==> src/rtl/signal_characterizer.sv <==
// signal_characterizer
//   Per-channel waveform characterizer. Over a window of 2^WINDOW_BITS accepted
//   samples it tracks the signed minimum and maximum, and measures the period
//   between rising crossings of a hysteresis band centred on the midpoint of
//   the previously published min/max. Results publish one clock after the
//   window's last sample, with a one-cycle measurementValid pulse.
//
// Ports
//   clock            sole clock, rising edge
//   reset            asynchronous, active-high reset
//   sampleReady      single-cycle strobe; sample accepted when high
//   sample           signed ADC sample, DATA_BITS wide
//   signalMin        signed minimum of last completed window
//   signalMax        signed maximum of last completed window
//   signalPeriod     unsigned period in samples (0 = none found)
//   measurementValid one-cycle pulse when the three outputs update
module signal_characterizer #(
  parameter int DATA_BITS   = 12,
  parameter int WINDOW_BITS = 12,
  parameter int HYSTERESIS  = 16
) (
  input  logic                 clock,
  input  logic                 reset,
  input  logic                 sampleReady,
  input  logic [DATA_BITS-1:0] sample,
  output logic [DATA_BITS-1:0] signalMin,
  output logic [DATA_BITS-1:0] signalMax,
  output logic [DATA_BITS-1:0] signalPeriod,
  output logic                 measurementValid
);

  localparam logic [0:0] WAIT_LOW  = 1'b0;
  localparam logic [0:0] WAIT_HIGH = 1'b1;

  logic [WINDOW_BITS-1:0]      win_cnt;
  logic signed [DATA_BITS-1:0] run_min;
  logic signed [DATA_BITS-1:0] run_max;
  logic signed [DATA_BITS-1:0] sample_s;
  logic signed [DATA_BITS-1:0] next_min;
  logic signed [DATA_BITS-1:0] next_max;
  logic                        first_sample;
  logic                        last_sample;
  logic                        publish_pending;

  logic [0:0]                  state;
  logic [DATA_BITS-1:0]        period_cnt;
  logic [DATA_BITS-1:0]        period_capt;
  logic                        period_found;
  logic                        seen_crossing;
  logic                        crossing;

  logic signed [DATA_BITS:0]   mid_sum;
  logic signed [DATA_BITS:0]   midpoint;
  logic signed [DATA_BITS+1:0] thr_high;
  logic signed [DATA_BITS+1:0] thr_low;
  logic signed [DATA_BITS+1:0] sample_ext;

  // Combinational datapath: running extremes and hysteresis thresholds
  always_comb begin
    sample_s     = $signed(sample);
    first_sample = (win_cnt == '0);
    last_sample  = (win_cnt == '1);

    next_min = run_min;
    next_max = run_max;
    if (first_sample) begin
      next_min = sample_s;
      next_max = sample_s;
    end else begin
      if (sample_s < run_min) next_min = sample_s;
      if (sample_s > run_max) next_max = sample_s;
    end

    // Thresholds derive from the published outputs and are widened so the
    // band offset can never wrap around the sample range.
    mid_sum    = $signed({signalMax[DATA_BITS-1], signalMax})
               + $signed({signalMin[DATA_BITS-1], signalMin});
    midpoint   = mid_sum >>> 1;
    thr_high   = $signed({midpoint[DATA_BITS], midpoint})
               + $signed((DATA_BITS+2)'(HYSTERESIS));
    thr_low    = $signed({midpoint[DATA_BITS], midpoint})
               - $signed((DATA_BITS+2)'(HYSTERESIS));
    sample_ext = $signed({{2{sample[DATA_BITS-1]}}, sample});

    crossing = sampleReady && (state == WAIT_HIGH) && (sample_ext >= thr_high);
  end

  // Window counter and running min/max
  always_ff @(posedge clock or posedge reset) begin
    if (reset) begin
      win_cnt         <= '0;
      run_min         <= '0;
      run_max         <= '0;
      publish_pending <= 1'b0;
    end else begin
      publish_pending <= sampleReady && last_sample;
      if (sampleReady) begin
        win_cnt <= win_cnt + 1'b1;
        run_min <= next_min;
        run_max <= next_max;
      end
    end
  end

  // Crossing FSM
  always_ff @(posedge clock or posedge reset) begin
    if (reset) begin
      state <= WAIT_LOW;
    end else if (sampleReady) begin
      case (state)
        WAIT_LOW:  if (sample_ext <= thr_low) state <= WAIT_HIGH;
        WAIT_HIGH: if (crossing) state <= WAIT_LOW;
        default:   state <= WAIT_LOW;
      endcase
    end
  end

  // Period measurement and publish. The running min/max registers still hold
  // the completed window on the publish edge even if a new sample lands on
  // that same edge, because the new value only appears after it. A crossing
  // on the publish edge belongs to the new window, so its flag set wins over
  // the publish clear.
  always_ff @(posedge clock or posedge reset) begin
    if (reset) begin
      period_cnt       <= '0;
      period_capt      <= '0;
      period_found     <= 1'b0;
      seen_crossing    <= 1'b0;
      signalMin        <= '0;
      signalMax        <= '0;
      signalPeriod     <= '0;
      measurementValid <= 1'b0;
    end else begin
      measurementValid <= publish_pending;
      if (publish_pending) begin
        signalMin    <= run_min;
        signalMax    <= run_max;
        signalPeriod <= period_found ? period_capt : '0;
        period_found <= 1'b0;
      end
      if (sampleReady) begin
        if (crossing) begin
          period_cnt    <= {{(DATA_BITS-1){1'b0}}, 1'b1};
          seen_crossing <= 1'b1;
          if (seen_crossing) begin
            period_capt  <= period_cnt;
            period_found <= 1'b1;
          end
        end else if (period_cnt != '1) begin
          period_cnt <= period_cnt + 1'b1;
        end
      end
    end
  end

endmodule

==> config.mk <==
export PLATFORM = ihp-sg13g2
export DESIGN_NAME = signal_characterizer
export DESIGN_NICKNAME = d
export VERILOG_FILES = /design/src/rtl/signal_characterizer.sv
export SDC_FILE = /design/constraint.sdc
export NUM_CORES = 1
export LEC_CHECK = 0
export CAP_MARGIN = 15
export CORE_MARGIN = 20
export CORE_UTILIZATION = 58
export DETAILED_ROUTE_END_ITERATION = 16
export DONT_BUFFER_PORTS = 1
export PLACE_DENSITY = 0.76
export RECOVER_POWER = 100
export SLEW_MARGIN = 20
export SYNTH_ARGS = -nofsm -noshare
export SYNTH_HDL_FRONTEND = slang
export SYNTH_SLANG_ARGS = --single-unit
==> constraint.sdc <==
create_clock -name clock -period 2.85 [get_ports clock]
set_clock_uncertainty 0.05 [all_clocks]
set_input_delay 0.4275 -clock clock [delete_from_list [all_inputs] [get_ports clock]]
set_output_delay 0.4275 -clock clock [all_outputs]
set_load 0.005 [all_outputs]
After elaboration in Yosys (flattened, before gate mapping)
Index checks and enable logic that the tools add are counted.

cells by class
  div/mod/pow operators = 0
  mux-type cells = 14
  $mul = 0
  shift operators = 0
  equal/unequal tests = 2
  bitwise gates (word level) = 1
  reduce and logical (&&, ||, !) cells = 12
  $add $sub $neg = 5
  magnitude comparators = 4

operators with widths
  kind                                                 number
  2-to-1 mux 12 bit                                    7
  adder 12 x 1 -> 12 bit (second input constant)       2
  adder 12 x 12 -> 13 bit                              1
  adder 12 x 6 -> 13 bit (second input constant)       1
  >= comparator 12 x 13 -> 1 bit                       1
  less-or-equal comparator 12 x 13 -> 1 bit            1
  subtractor 12 x 6 -> 13 bit (second input constant)  1
  == test 12 bit (second input constant)               1
  greater-than comparator 12 bit                       1
  logical NOT 12 bit                                   1
  < comparator 12 bit                                  1
  != test 12 bit (second input constant)               1
  AND reduction 2 bit                                  4
  2-to-1 mux 1 bit                                     6
  nonzero test 2 bit                                   3
  logical AND 1 bit                                    3
  AND reduction 3 bit                                  1
  case mux 1 bit (2 select lines)                      1
  inverter 1 bit                                       1

word-level totals
  bits in read-only memories = 0
  memories kept = 0
  flip-flop bits (word level) = 101
  output and inout port bits = 37
  bits in latches = 0
  RAM bits = 0
  logic and storage cells = 51

Depth between registers and ports, before layout
Gate-level depths: netlist (run 1).

  depth in word-level cells = 6
  mapped depth = 20
  depth with buffers taken out = 13

Worst setup path after synthesis (run 1)
OpenSTA, ideal clock, no wires.

  kind = reg-to-reg
  start point = register signalMin[1]
  end point = register period_capt[7]
  cell stages (with the launch flop) = 20
  arrival = 2398 ps
  path slack = 280 ps
  required time = 2678 ps
  setup time = 122 ps
  period minus slack after synthesis = 2570 ps
  cells stage by stage = dfrbpq_1 > buf_16 > or2_1 > a221oi_1 > buf_2 > o21ai_1 > and4_1 > buf_4 > o21ai_1 > buf_4 > xor2_1 > or4_1 > o21ai_1 > nand3b_1 > a221oi_1 > o21ai_1 > a22oi_1 > buf_4 > buf_16 > mux2_1

on the way
  cells in the longest elaborated chain, start to end = 5

ends and longest elaborated chain
  item                            line  source
  from (decl)                     26    output logic [DATA_BITS-1:0] signalMin,
  from (signal assigned)          136   signalMin <= run_min;
  adder 12 x 12 -> 13 bit         77    + $signed({signalMin[DATA_BITS-1], signalMin});
  adder 12 x 6 -> 13 bit          80    + $signed((DATA_BITS+2)'(HYSTERESIS));
  >= comparator 12 x 13 -> 1 bit  85    crossing = sampleReady && (state == WAIT_HIGH) && (sample_ext >= thr_high);
  logical AND 1 bit               85
  AND reduction 3 bit (no line)   -
  to (signal assigned)            146   period_capt <= period_cnt;
  to (decl)                       47    logic [DATA_BITS-1:0] period_capt;

No other way between the ends.
A chain may end at the register's enable or synchronous reset.

Worst setup path in the final report (run 1)
  start point = register signalMin[2]
  end point = register period_capt[0]

Same word-level chain as after synthesis.

==> results of run 1 <==
-- flip-flops by register name, indices dropped and copies added, names as in the netlist --
| name | flops |
|---|---|
| signalPeriod | 12 |
| seen_crossing | 1 |
| period_cnt | 12 |
| signalMax | 12 |
| publish_pending | 1 |
| win_cnt | 12 |
| state | 1 |
| period_found | 1 |
| measurementValid | 1 |
| period_capt | 12 |
| signalMin | 12 |
| run_max | 12 |
| run_min | 12 |
-- timing repair --
action                                  CTS  global route
setup buffers                             4            23
endpoints found under the hold margin     0             0
resized for setup                         0            30
endpoints found under the setup margin   27            27
pin swaps                                 1            27
-- cells in the mapped netlist, types with 5 or more instances --
| library cell | count |
|---|---|
| inv_1 | 42 |
| and3_1 | 5 |
| or4_1 | 7 |
| xnor2_1 | 31 |
| a21oi_1 | 27 |
| dfrbpq_1 | 101 |
| buf_1 | 34 |
| nor2b_1 | 10 |
| buf_4 | 13 |
| buf_2 | 11 |
| a22oi_1 | 16 |
| or2_1 | 10 |
| mux2_1 | 46 |
| nand3_1 | 37 |
| nor2_1 | 45 |
| and2_1 | 29 |
| xor2_1 | 14 |
| a21o_1 | 9 |
| nor3_1 | 17 |
| nor4_1 | 16 |
| a221oi_1 | 24 |
| and4_1 | 8 |
| nand2_1 | 76 |
| nand2b_1 | 8 |
| o21ai_1 | 87 |
| or3_1 | 5 |
| nand4_1 | 15 |
-- worst max-delay path: stages (launching register included) --
cell	delay (ns)
dfrbpq_1	0.25
buf_2	0.14
nand2_1	0.08
a221oi_1	0.24
nor3_2	0.13
xnor2_1	0.16
a221oi_1	0.12
or4_1	0.30
or4_1	0.26
o21ai_1	0.10
nand3b_1	0.14
a221oi_1	0.17
o21ai_1	0.11
a22oi_1	0.20
buf_2	0.17
mux2_1	0.18
-- cells by family after synthesis --
group | count (synthesis) | synth area share [%]
simple gates | 297 | 22.87
compound gates | 163 | 14.29
buf+inv | 105 | 7.777
flops | 101 | 42.33
mux | 46 | 7.141
xor+xnor | 45 | 5.589
-- cell usage in the layout (no fill, tap or decap), types with 10 or more instances in the layout --
cell type	count
o21ai_1	87
or2_1	10
dfrbpq_1	96
buf_2	10
buf_1	84
and2_1	29
xnor2_1	31
a22oi_1	16
inv_1	53
nand2_1	76
nor2b_1	10
nor4_1	11
nor3_1	15
a221oi_1	24
nand3_1	37
nor2_1	43
mux2_1	46
a21oi_1	26
xor2_1	14
buf_16	16
nand4_1	15
-- power by group --
part / internal, W / total (W) / switching (W)
clock network: 0.000851 / 0.00128 / 0.000423
logic: 0.000263 / 0.000510 / 0.000247
registers: 0.00229 / 0.00249 / 0.000201
-- path summary, 6_finish.rpt --
kind	from	endpoint	slack [ns]	cells after the start
setup / recovery	signalMin[2]	period_capt[0]	-0.07	15
hold / removal	sampleReady	win_cnt[0]	0.17	1
setup reg to reg	signalMin[2]	period_capt[0]	-0.07	15
hold reg to reg	win_cnt[9]	win_cnt[9]	0.24	1
max in group asynchronous	reset	signalMax[9]	1.67	4
min in group asynchronous	reset	signalMin[0]	0.33	1
-- metal layers --
layer / vias up / global-route usage (%) / wire length (um)
Metal5: - / 0 / 18
Metal4: 2 / 0.2433 / 1945
Metal3: 381 / 13.37 / 9570
Metal2: 2691 / 24.77 / 11940
Metal1: 2849 / - / -
-- stage by stage --
step                      hold WS [ns]  instances  cell area (sq um)
after floorplan                 0.1411        757              11690
final                           0.1660        822              12720
after detailed placement        0.2374        767              11550
after CTS                       0.1496        799              12390
after global placement          0.2318        767              11550
after global routing            0.1555        822              12720
-- cell type report --
cell class	count	area (sq um)
sequential	101	4957
multi-input combinational	551	5915
inverter	43	235.9
timing repair buffer	99	800.2
fill	917	6552
clock buffer	17	749.3
clock inverter	11	59.88
==> impl_metrics.ini, run 1 <==
[yosys]
syn-cell-area_sq_um = 11690
synth_cell_type_count = 35
yosysTopAreaCell = dfrbpq_1
ys.flop_type = dfrbpq_1
synth.avg_cell_area_sq_um = 15.44
synth_top_area_share_pct = 42.33
ys_warn_count = 1
synth.area.top_cells = dfrbpq_1 (42%), mux2_1 (7.1%), o21ai_1 (6.8%)
syn_nets = 772
ys_seq_area_share_pct = 42.33
ys_ff_latch = 101
synth_cells = 757

[detailed_routing]
drc = 0
avgRoutedWirePerCell_um = 28.56
viasPerCell = 7.206
drt_iter0_markers = 425
dr.pass1.iters = 5
vias = 5923
routed_wirelength_um = 23480
ant_nets = 0

[sta]
setup_tns_ns = -0.3869
setup_violations = 12
finalCritPeriodShare_pct = 102.5
max_freq_mhz = 342.4
rsz0062_at_grt = yes
finalHoldViolCount = 0
drv_fanout = 1
layout_setup_ws_ns = -0.07041
maxSlewViolCount = 0
max_slew_margin_pct = 84.43
fin_crit_ns = 2.920
worst_slew_pin_slew_ns = 0.3904

[die]
fp.coreArea_sq_um = 19270
num_rows = 36
initial_core_util_pct = 60.66
tap_cells = 0
dieHeight_um = 182.0
die_w_um = 182.0
io_pins = 52
dieArea_sq_um = 33110

[critical_path]
crit_type = flop to flop
worstPathMaxFanout = 5
arrival_ns = 3.05
startpoint_type = flop
cp-end-kind = flop
cp.required_ns = 2.98

[global_routing]
grt_overflow_total = 0
grt_pass1_vias = 5403
grt_max_degree = 17
antenna_found_initial = 0
grt_pass1_wl_um = 36070
groute.usage.overall_pct = 9.249

[cts]
path_clk_slew_ns = 0.03
numCtsBuffers = 17
clk_latency_ns = 0.30
cts_tree = done
cts_sinks = 101
holdBufCountCts = 0
cts_root_buffer = buf_8
clock_path_buffers = 2
htreeDepth = 4

[cells_and_area]
area_delta_synth_final_pct = 8.801
fin_util_pct = 66.00
drive_above_1_share_pct = 6.813
nets = 828
n_antenna_cell = 0

[pwr]
cellPowerDensity_nw_per_um2 = 336.1
leakage_nw = 492.2
peakVddDrop_v = 0.01031
finalPower_w = 0.004274

[status]
violations = fanout limit, setup timing
status = complete, but fails checks

[hold_path]
hp-class = input port to flop

[placement]
dp_slack_ns = -0.05756
io_buffers = 0
hpwl_um = 17340
gp_congestion = 0.4944

[flow_run]
max_cap_viol_count = 0
(Power assumes the default switching activity.)
==> run 2, diff against run 1 <==
--- a/config.mk
+++ b/config.mk
@@ -5,13 +5,15 @@
 export SDC_FILE = /design/constraint.sdc
 export NUM_CORES = 1
 export LEC_CHECK = 0
+export ABC_AREA = 1
+export BUFFER_PORTS_ARGS = -buffer_cell sg13g2_buf_1
 export CAP_MARGIN = 15
 export CORE_MARGIN = 20
 export CORE_UTILIZATION = 58
 export DETAILED_ROUTE_END_ITERATION = 16
-export DONT_BUFFER_PORTS = 1
-export PLACE_DENSITY = 0.76
+export PLACE_DENSITY = 0.8
 export RECOVER_POWER = 100
+export SKIP_CTS_REPAIR_TIMING = 1
 export SLEW_MARGIN = 20
 export SYNTH_ARGS = -nofsm -noshare
 export SYNTH_HDL_FRONTEND = slang
==> impl_metrics.ini, run 2 <==
[detailed_routing]
ant_nets = 0
viasPerCell = 5.844
dr.pass1.iters = 4
vias = 4576
drt_iter0_markers = 228
drc = 0
avgRoutedWirePerCell_um = 21.36
routed_wirelength_um = 16720

[sta]
maxSlewViolCount = 0
drv_fanout = 1
setup_tns_ns = 0
setup_violations = 0
finalCritPeriodShare_pct = 92.48
max_freq_mhz = 379.4
worst_slew_pin_slew_ns = 0.2667
holdWs_ns = 0.2339
finalHoldViolCount = 0
rsz0062_at_grt = no
max_slew_margin_pct = 89.36
fin_crit_ns = 2.636

[die]
dieArea_sq_um = 29090
io_pins = 52
num_rows = 33
fp.coreArea_sq_um = 16230
tap_cells = 0
die_w_um = 170.6
dieHeight_um = 170.6
initial_core_util_pct = 60.93

[yosys]
ys_warn_count = 1
yosys-top-cells-count = nand2_1 (145), dfrbpq_1 (101), inv_1 (86)
syn_nets = 696
ys.flop_type = dfrbpq_1
ys_ff_latch = 101
synth_cell_type_count = 30
synth_cells = 681
ys_seq_area_share_pct = 50.05
syn-cell-area_sq_um = 9887
synth_most_common_cell = nand2_1
synth.avg_cell_area_sq_um = 14.52
yosysTopAreaCell = dfrbpq_1
synth_top_area_share_pct = 50.05
synth.area.top_cells = dfrbpq_1 (50%), nand2_1 (11%), nor2_1 (5.5%)

[pwr]
combPwrFrac_pct = 14.3
cellPowerDensity_nw_per_um2 = 349.8
peakVddDrop_v = 0.009022
clock_power_share_pct = 20.8
swShare_pct = 21.79
seqPwrFrac_pct = 64.9
p_sw_w = 0.0008239
power.internal_w = 0.002957
leakage_nw = 387.5

[critical_path]
crit_type = flop to flop
critPathMostFrequentCell = nand2_2
startpoint_type = flop
worstPathMaxFanout = 7
max_stage_delay_ns = 0.21
critPathTopFamily = simple AND/OR/NAND/NOR gates
crit_chain = nand2_2, o21ai_1, nand2_1, nand2_2, nand2_2, nand2_2, nand2_2, nand2_2, nand2_2, nand3_1, nand3_1, nand2_2, nand3_1, nand2_1, nand2_2, nand2_1, nand2_2, nand2_2, a21oi_1, nor4_1, buf_1, buf_1, nand4_1, nand2_1
arrival_ns = 2.80
crit_buf_inv = 2
cp-end-kind = flop
cp.required_ns = 3.02
critPathSlowestCell = dfrbpq_1

[hold_path]
hp-class = flop to flop

[placement]
io_buffers = 51
gp_congestion = 0.4835
hpwl_um = 13440

[global_routing]
grt_overflow_total = 0
antenna_found_initial = 0
grt_max_degree = 17
grt_pass1_vias = 4642
grt_pass1_wl_um = 27610
groute.usage.overall_pct = 8.120

[cells_and_area]
n_antenna_cell = 0
final_cell_mix = nand2_1 (152), dfrbpq_1 (101), inv_1 (97), buf_1 (96), nor2_1 (75)
seq_area_sq_um = 4948
area_delta_synth_final_pct = 9.359
fillers = 822
final_common_cell = nand2_1
nets = 789
drive_above_1_share_pct = 5.236
multi_input_area_sq_um = 4229

[status]
violations = fanout limit
status = complete, but fails checks

[cts]
clk_latency_ns = 0.34
cts_tree = done
cts_root_buffer = buf_4
path_clk_slew_ns = 0.04
clock_path_buffers = 2
cts_sinks = 101
htreeDepth = 4
numCtsBuffers = 17

[flow_run]
max_cap_viol_count = 0
run 2: final timing paths:
kind / startpoint / end / slack (ns) / cells past startpoint
hold / removal: win_cnt[11] / win_cnt[11] / 0.23 / 1
setup reg to reg: signalMin[0] / period_capt[4] / 0.21 / 24
max in group asynchronous: reset / run_max[2] / 1.71 / 5
setup / recovery: signalMin[0] / period_capt[4] / 0.21 / 24
hold reg to reg: win_cnt[11] / win_cnt[11] / 0.23 / 1
min in group asynchronous: reset / run_min[8] / 0.49 / 3
run 2: final cells by class:
cell class                      instances  area share [%]
Clock inverter                         11          0.5538
Multi-Input combinational cell        470           39.12
Timing Repair Buffer                   96           6.444
Clock buffer                           17           3.625
Inverter                               88           4.497
Sequential cell                       101           45.76
run 2: per-stage QoR:
step / util (%) / instance area [sq um] / setup slack (ns) / power [W] / cells
after floorplan: - / 9887 / 0.4262 / 0.002857 / 681
after global placement: 63.95 / 10380 / 0.3255 / 0.002986 / 752
after detailed placement: 63.95 / 10380 / 0.2734 / 0.003015 / 752
after CTS: 66.73 / 10830 / 0.2660 / 0.003804 / 780
after global routing: 66.63 / 10810 / 0.01387 / 0.003948 / 783
final: 66.63 / 10810 / 0.2144 / 0.003782 / 783
run 2: logic make-up after synthesis:
family          after synthesis  share of synthesized area [%]
buf+inv                     110                          6.809
simple gates                319                          26.48
compound gates              112                          10.86
mux                           2                         0.3671
xor+xnor                     37                          5.432
flops                       101                          50.05
run 2: worst reg2reg max path, delay by kind of cell (launching register included):
family	cells	stage delay, ns
buffers and inverters	2	0.36
AND/OR/NAND/NOR	20	1.70
flip-flops	1	0.21
AO/OA/AOI/OAI	2	0.21
run 2: power by group through the flow:
stage	Combinational [W]	Sequential, W	Clock, W
2_1_floorplan	0.000421	0.00244	0
3_3_place_gp	0.000516	0.00247	0
3_5_place_dp	0.000537	0.00248	0
4_1_cts	0.000544	0.00246	0.000804
5_1_grt	0.000615	0.00247	0.000858
6_report	0.000541	0.00245	0.000786
run 2: per-layer routing:
metal   up-vias  wire length [um]  global-route usage [%]
Metal1     2456                 -                       -
Metal2     2057              8947                   20.51
Metal4        0               382                 0.03160
Metal3       63              7394                   12.83
Metal5        -                 0                       0
==> run 3, diff against run 2 <==
--- a/config.mk
+++ b/config.mk
@@ -9,9 +9,9 @@
 export BUFFER_PORTS_ARGS = -buffer_cell sg13g2_buf_1
 export CAP_MARGIN = 15
 export CORE_MARGIN = 20
-export CORE_UTILIZATION = 58
+export CORE_UTILIZATION = 54
 export DETAILED_ROUTE_END_ITERATION = 16
-export PLACE_DENSITY = 0.8
+export PLACE_DENSITY = 0.78
 export RECOVER_POWER = 100
 export SKIP_CTS_REPAIR_TIMING = 1
 export SLEW_MARGIN = 20
==> constraint.sdc (replaced) <==
create_clock -name clock -period 2.4 [get_ports clock]
set_clock_uncertainty 0.05 [all_clocks]
set_input_delay 0.36 -clock clock [delete_from_list [all_inputs] [get_ports clock]]
set_output_delay 0.36 -clock clock [all_outputs]
set_load 0.005 [all_outputs]
==> impl_metrics.ini, run 3 (synthesis results as in run 2) <==
[global_routing]
groute.usage.overall_pct = 7.850
antenna_found_initial = 0
grt_pass1_wl_um = 28460
grt_overflow_total = 0
grt_max_degree = 17
grt_pass1_vias = 4681

[sta]
max_freq_mhz = 406.3
maxSlewViolCount = 0
worst_slew_pin_slew_ns = 0.2528
finalCritPeriodShare_pct = 102.6
setup_tns_ns = -0.8387
finalHoldViolCount = 0
max_slew_margin_pct = 89.92
fin_crit_ns = 2.461
rsz0062_at_grt = yes
drv_fanout = 1
layout_setup_ws_ns = -0.06134
setup_violations = 25

[placement]
post_dp_cell_area_sq_um = 10440
io_buffers = 51
hpwl_um = 13820
gp_congestion = 0.4855
dp.cells = 758

[cells_and_area]
fin_cells = 809
drive_above_1_share_pct = 11.12
fillers = 907
stdcell_area_sq_um = 11230
nets = 815
seq_area_sq_um = 4955
multi_input_area_sq_um = 4367
n_antenna_cell = 0
final_common_cell = nand2_1
area_delta_synth_final_pct = 13.58
final_cell_mix = nand2_1 (127), buf_1 (112), dfrbpq_1 (97), inv_1 (96), nor2_1 (72)

[critical_path]
timing.rr.start = signalMax[1]
worstPathMaxFanout = 4
critPathTopFamily = simple AND/OR/NAND/NOR gates
arrival_ns = 2.64
r2r_slack_ns = -0.06
critPathMostFrequentCell = nand2_2
critPathSlowestCell = dfrbpq_2
crit_buf_inv = 4
cp.required_ns = 2.57
cp-end-kind = flop
reg2regPathDepth = 28
startpoint_type = flop
r2r_end = period_capt[10]
max_stage_delay_ns = 0.20
crit_type = flop to flop

[die]
dieHeight_um = 175.3
tap_cells = 0
io_pins = 52
die_w_um = 175.3
dieArea_sq_um = 30730
initial_core_util_pct = 55.40
num_rows = 35
fp.coreArea_sq_um = 17840

[cts]
cts_root_buffer = buf_4
clock_path_buffers = 2
htreeDepth = 4
cts_sinks = 101
numCtsBuffers = 17
cts_tree = done
path_clk_slew_ns = 0.04
clk_latency_ns = 0.34

[pwr]
peakVddDrop_v = 0.007876
leakage_nw = 477.1
cellPowerDensity_nw_per_um2 = 404.7
finalPower_w = 0.004544

[status]
status = complete, but fails checks
violations = fanout limit, setup timing

[hold_path]
hp-class = input port to flop
hold-path-endpoint = run_min[7]
hold_depth = 3
hold_path_startpoint = sample[7]

[flow_run]
max_cap_viol_count = 0

[detailed_routing]
dr.pass1.iters = 5
drc = 0
drt_iter0_markers = 273
routed_wirelength_um = 18230
vias = 4887
ant_nets = 0
avgRoutedWirePerCell_um = 22.53
viasPerCell = 6.041
==> run 3: changes by cell type in the layout (fill, tap and decap cells not counted), sizes merged <==
cell	delta
buf	+26
==> run 3: final cells by class <==
class,count,area share [%]
inverters,88,4.346
repair buffers,122,8.612
multi-input cells,470,38.89
clock inverters,11,0.5332
flip-flops and latches,101,44.13
clock buffers,17,3.490
==> run 3: through the flow <==
stage	hold slack [ns]	util (%)	setup slack, ns
floorplan	0.1675	-	0.04375
global placement	0.2190	58.50	0.03883
detailed placement	0.2264	58.50	-0.06731
CTS	0.2178	61.03	-0.09046
global route	0.2016	62.93	-0.2982
finish	0.2316	62.93	-0.06134
==> run 3: worst max path at each step <==
| stage | from | endpoint | slack [ns] | depth (start not counted) |
|---|---|---|---|---|
| 6_report | signalMax[1] | period_capt[10] | -0.06 | 28 |
| 5_1_grt | signalMax[0] | period_capt[10] | -0.30 | 30 |
| 4_1_cts | signalMin[0] | period_capt[0] | -0.09 | 28 |
| 3_5_place_dp | signalMin[0] | period_capt[0] | -0.07 | 28 |
| 3_3_place_gp | signalMin[0] | period_cnt[9] | 0.04 | 28 |
| 2_1_floorplan | reset | measurementValid | 0.04 | 1 |
==> run 3: power breakdown <==
group	switching [W]	internal [W]	total, W
clock network	0.000429	0.000517	0.000946
logic	0.000415	0.000265	0.000680
registers	0.000173	0.00275	0.00292
total	0.00102	0.00353	0.00454
==> run 3: per-layer routing <==
metal | GRT usage [%] | vias up | routed length [um]
Metal1 | - | 2514 | -
Metal2 | 20.71 | 2224 | 9920
Metal3 | 11.67 | 147 | 7527
Metal4 | 0.1178 | 2 | 755
Metal5 | 0 | - | 25
==> run 3: worst min-delay path, cell delays in order <==
cell     delay, ns
buf_1         0.06
inv_1         0.09
o21ai_1       0.08
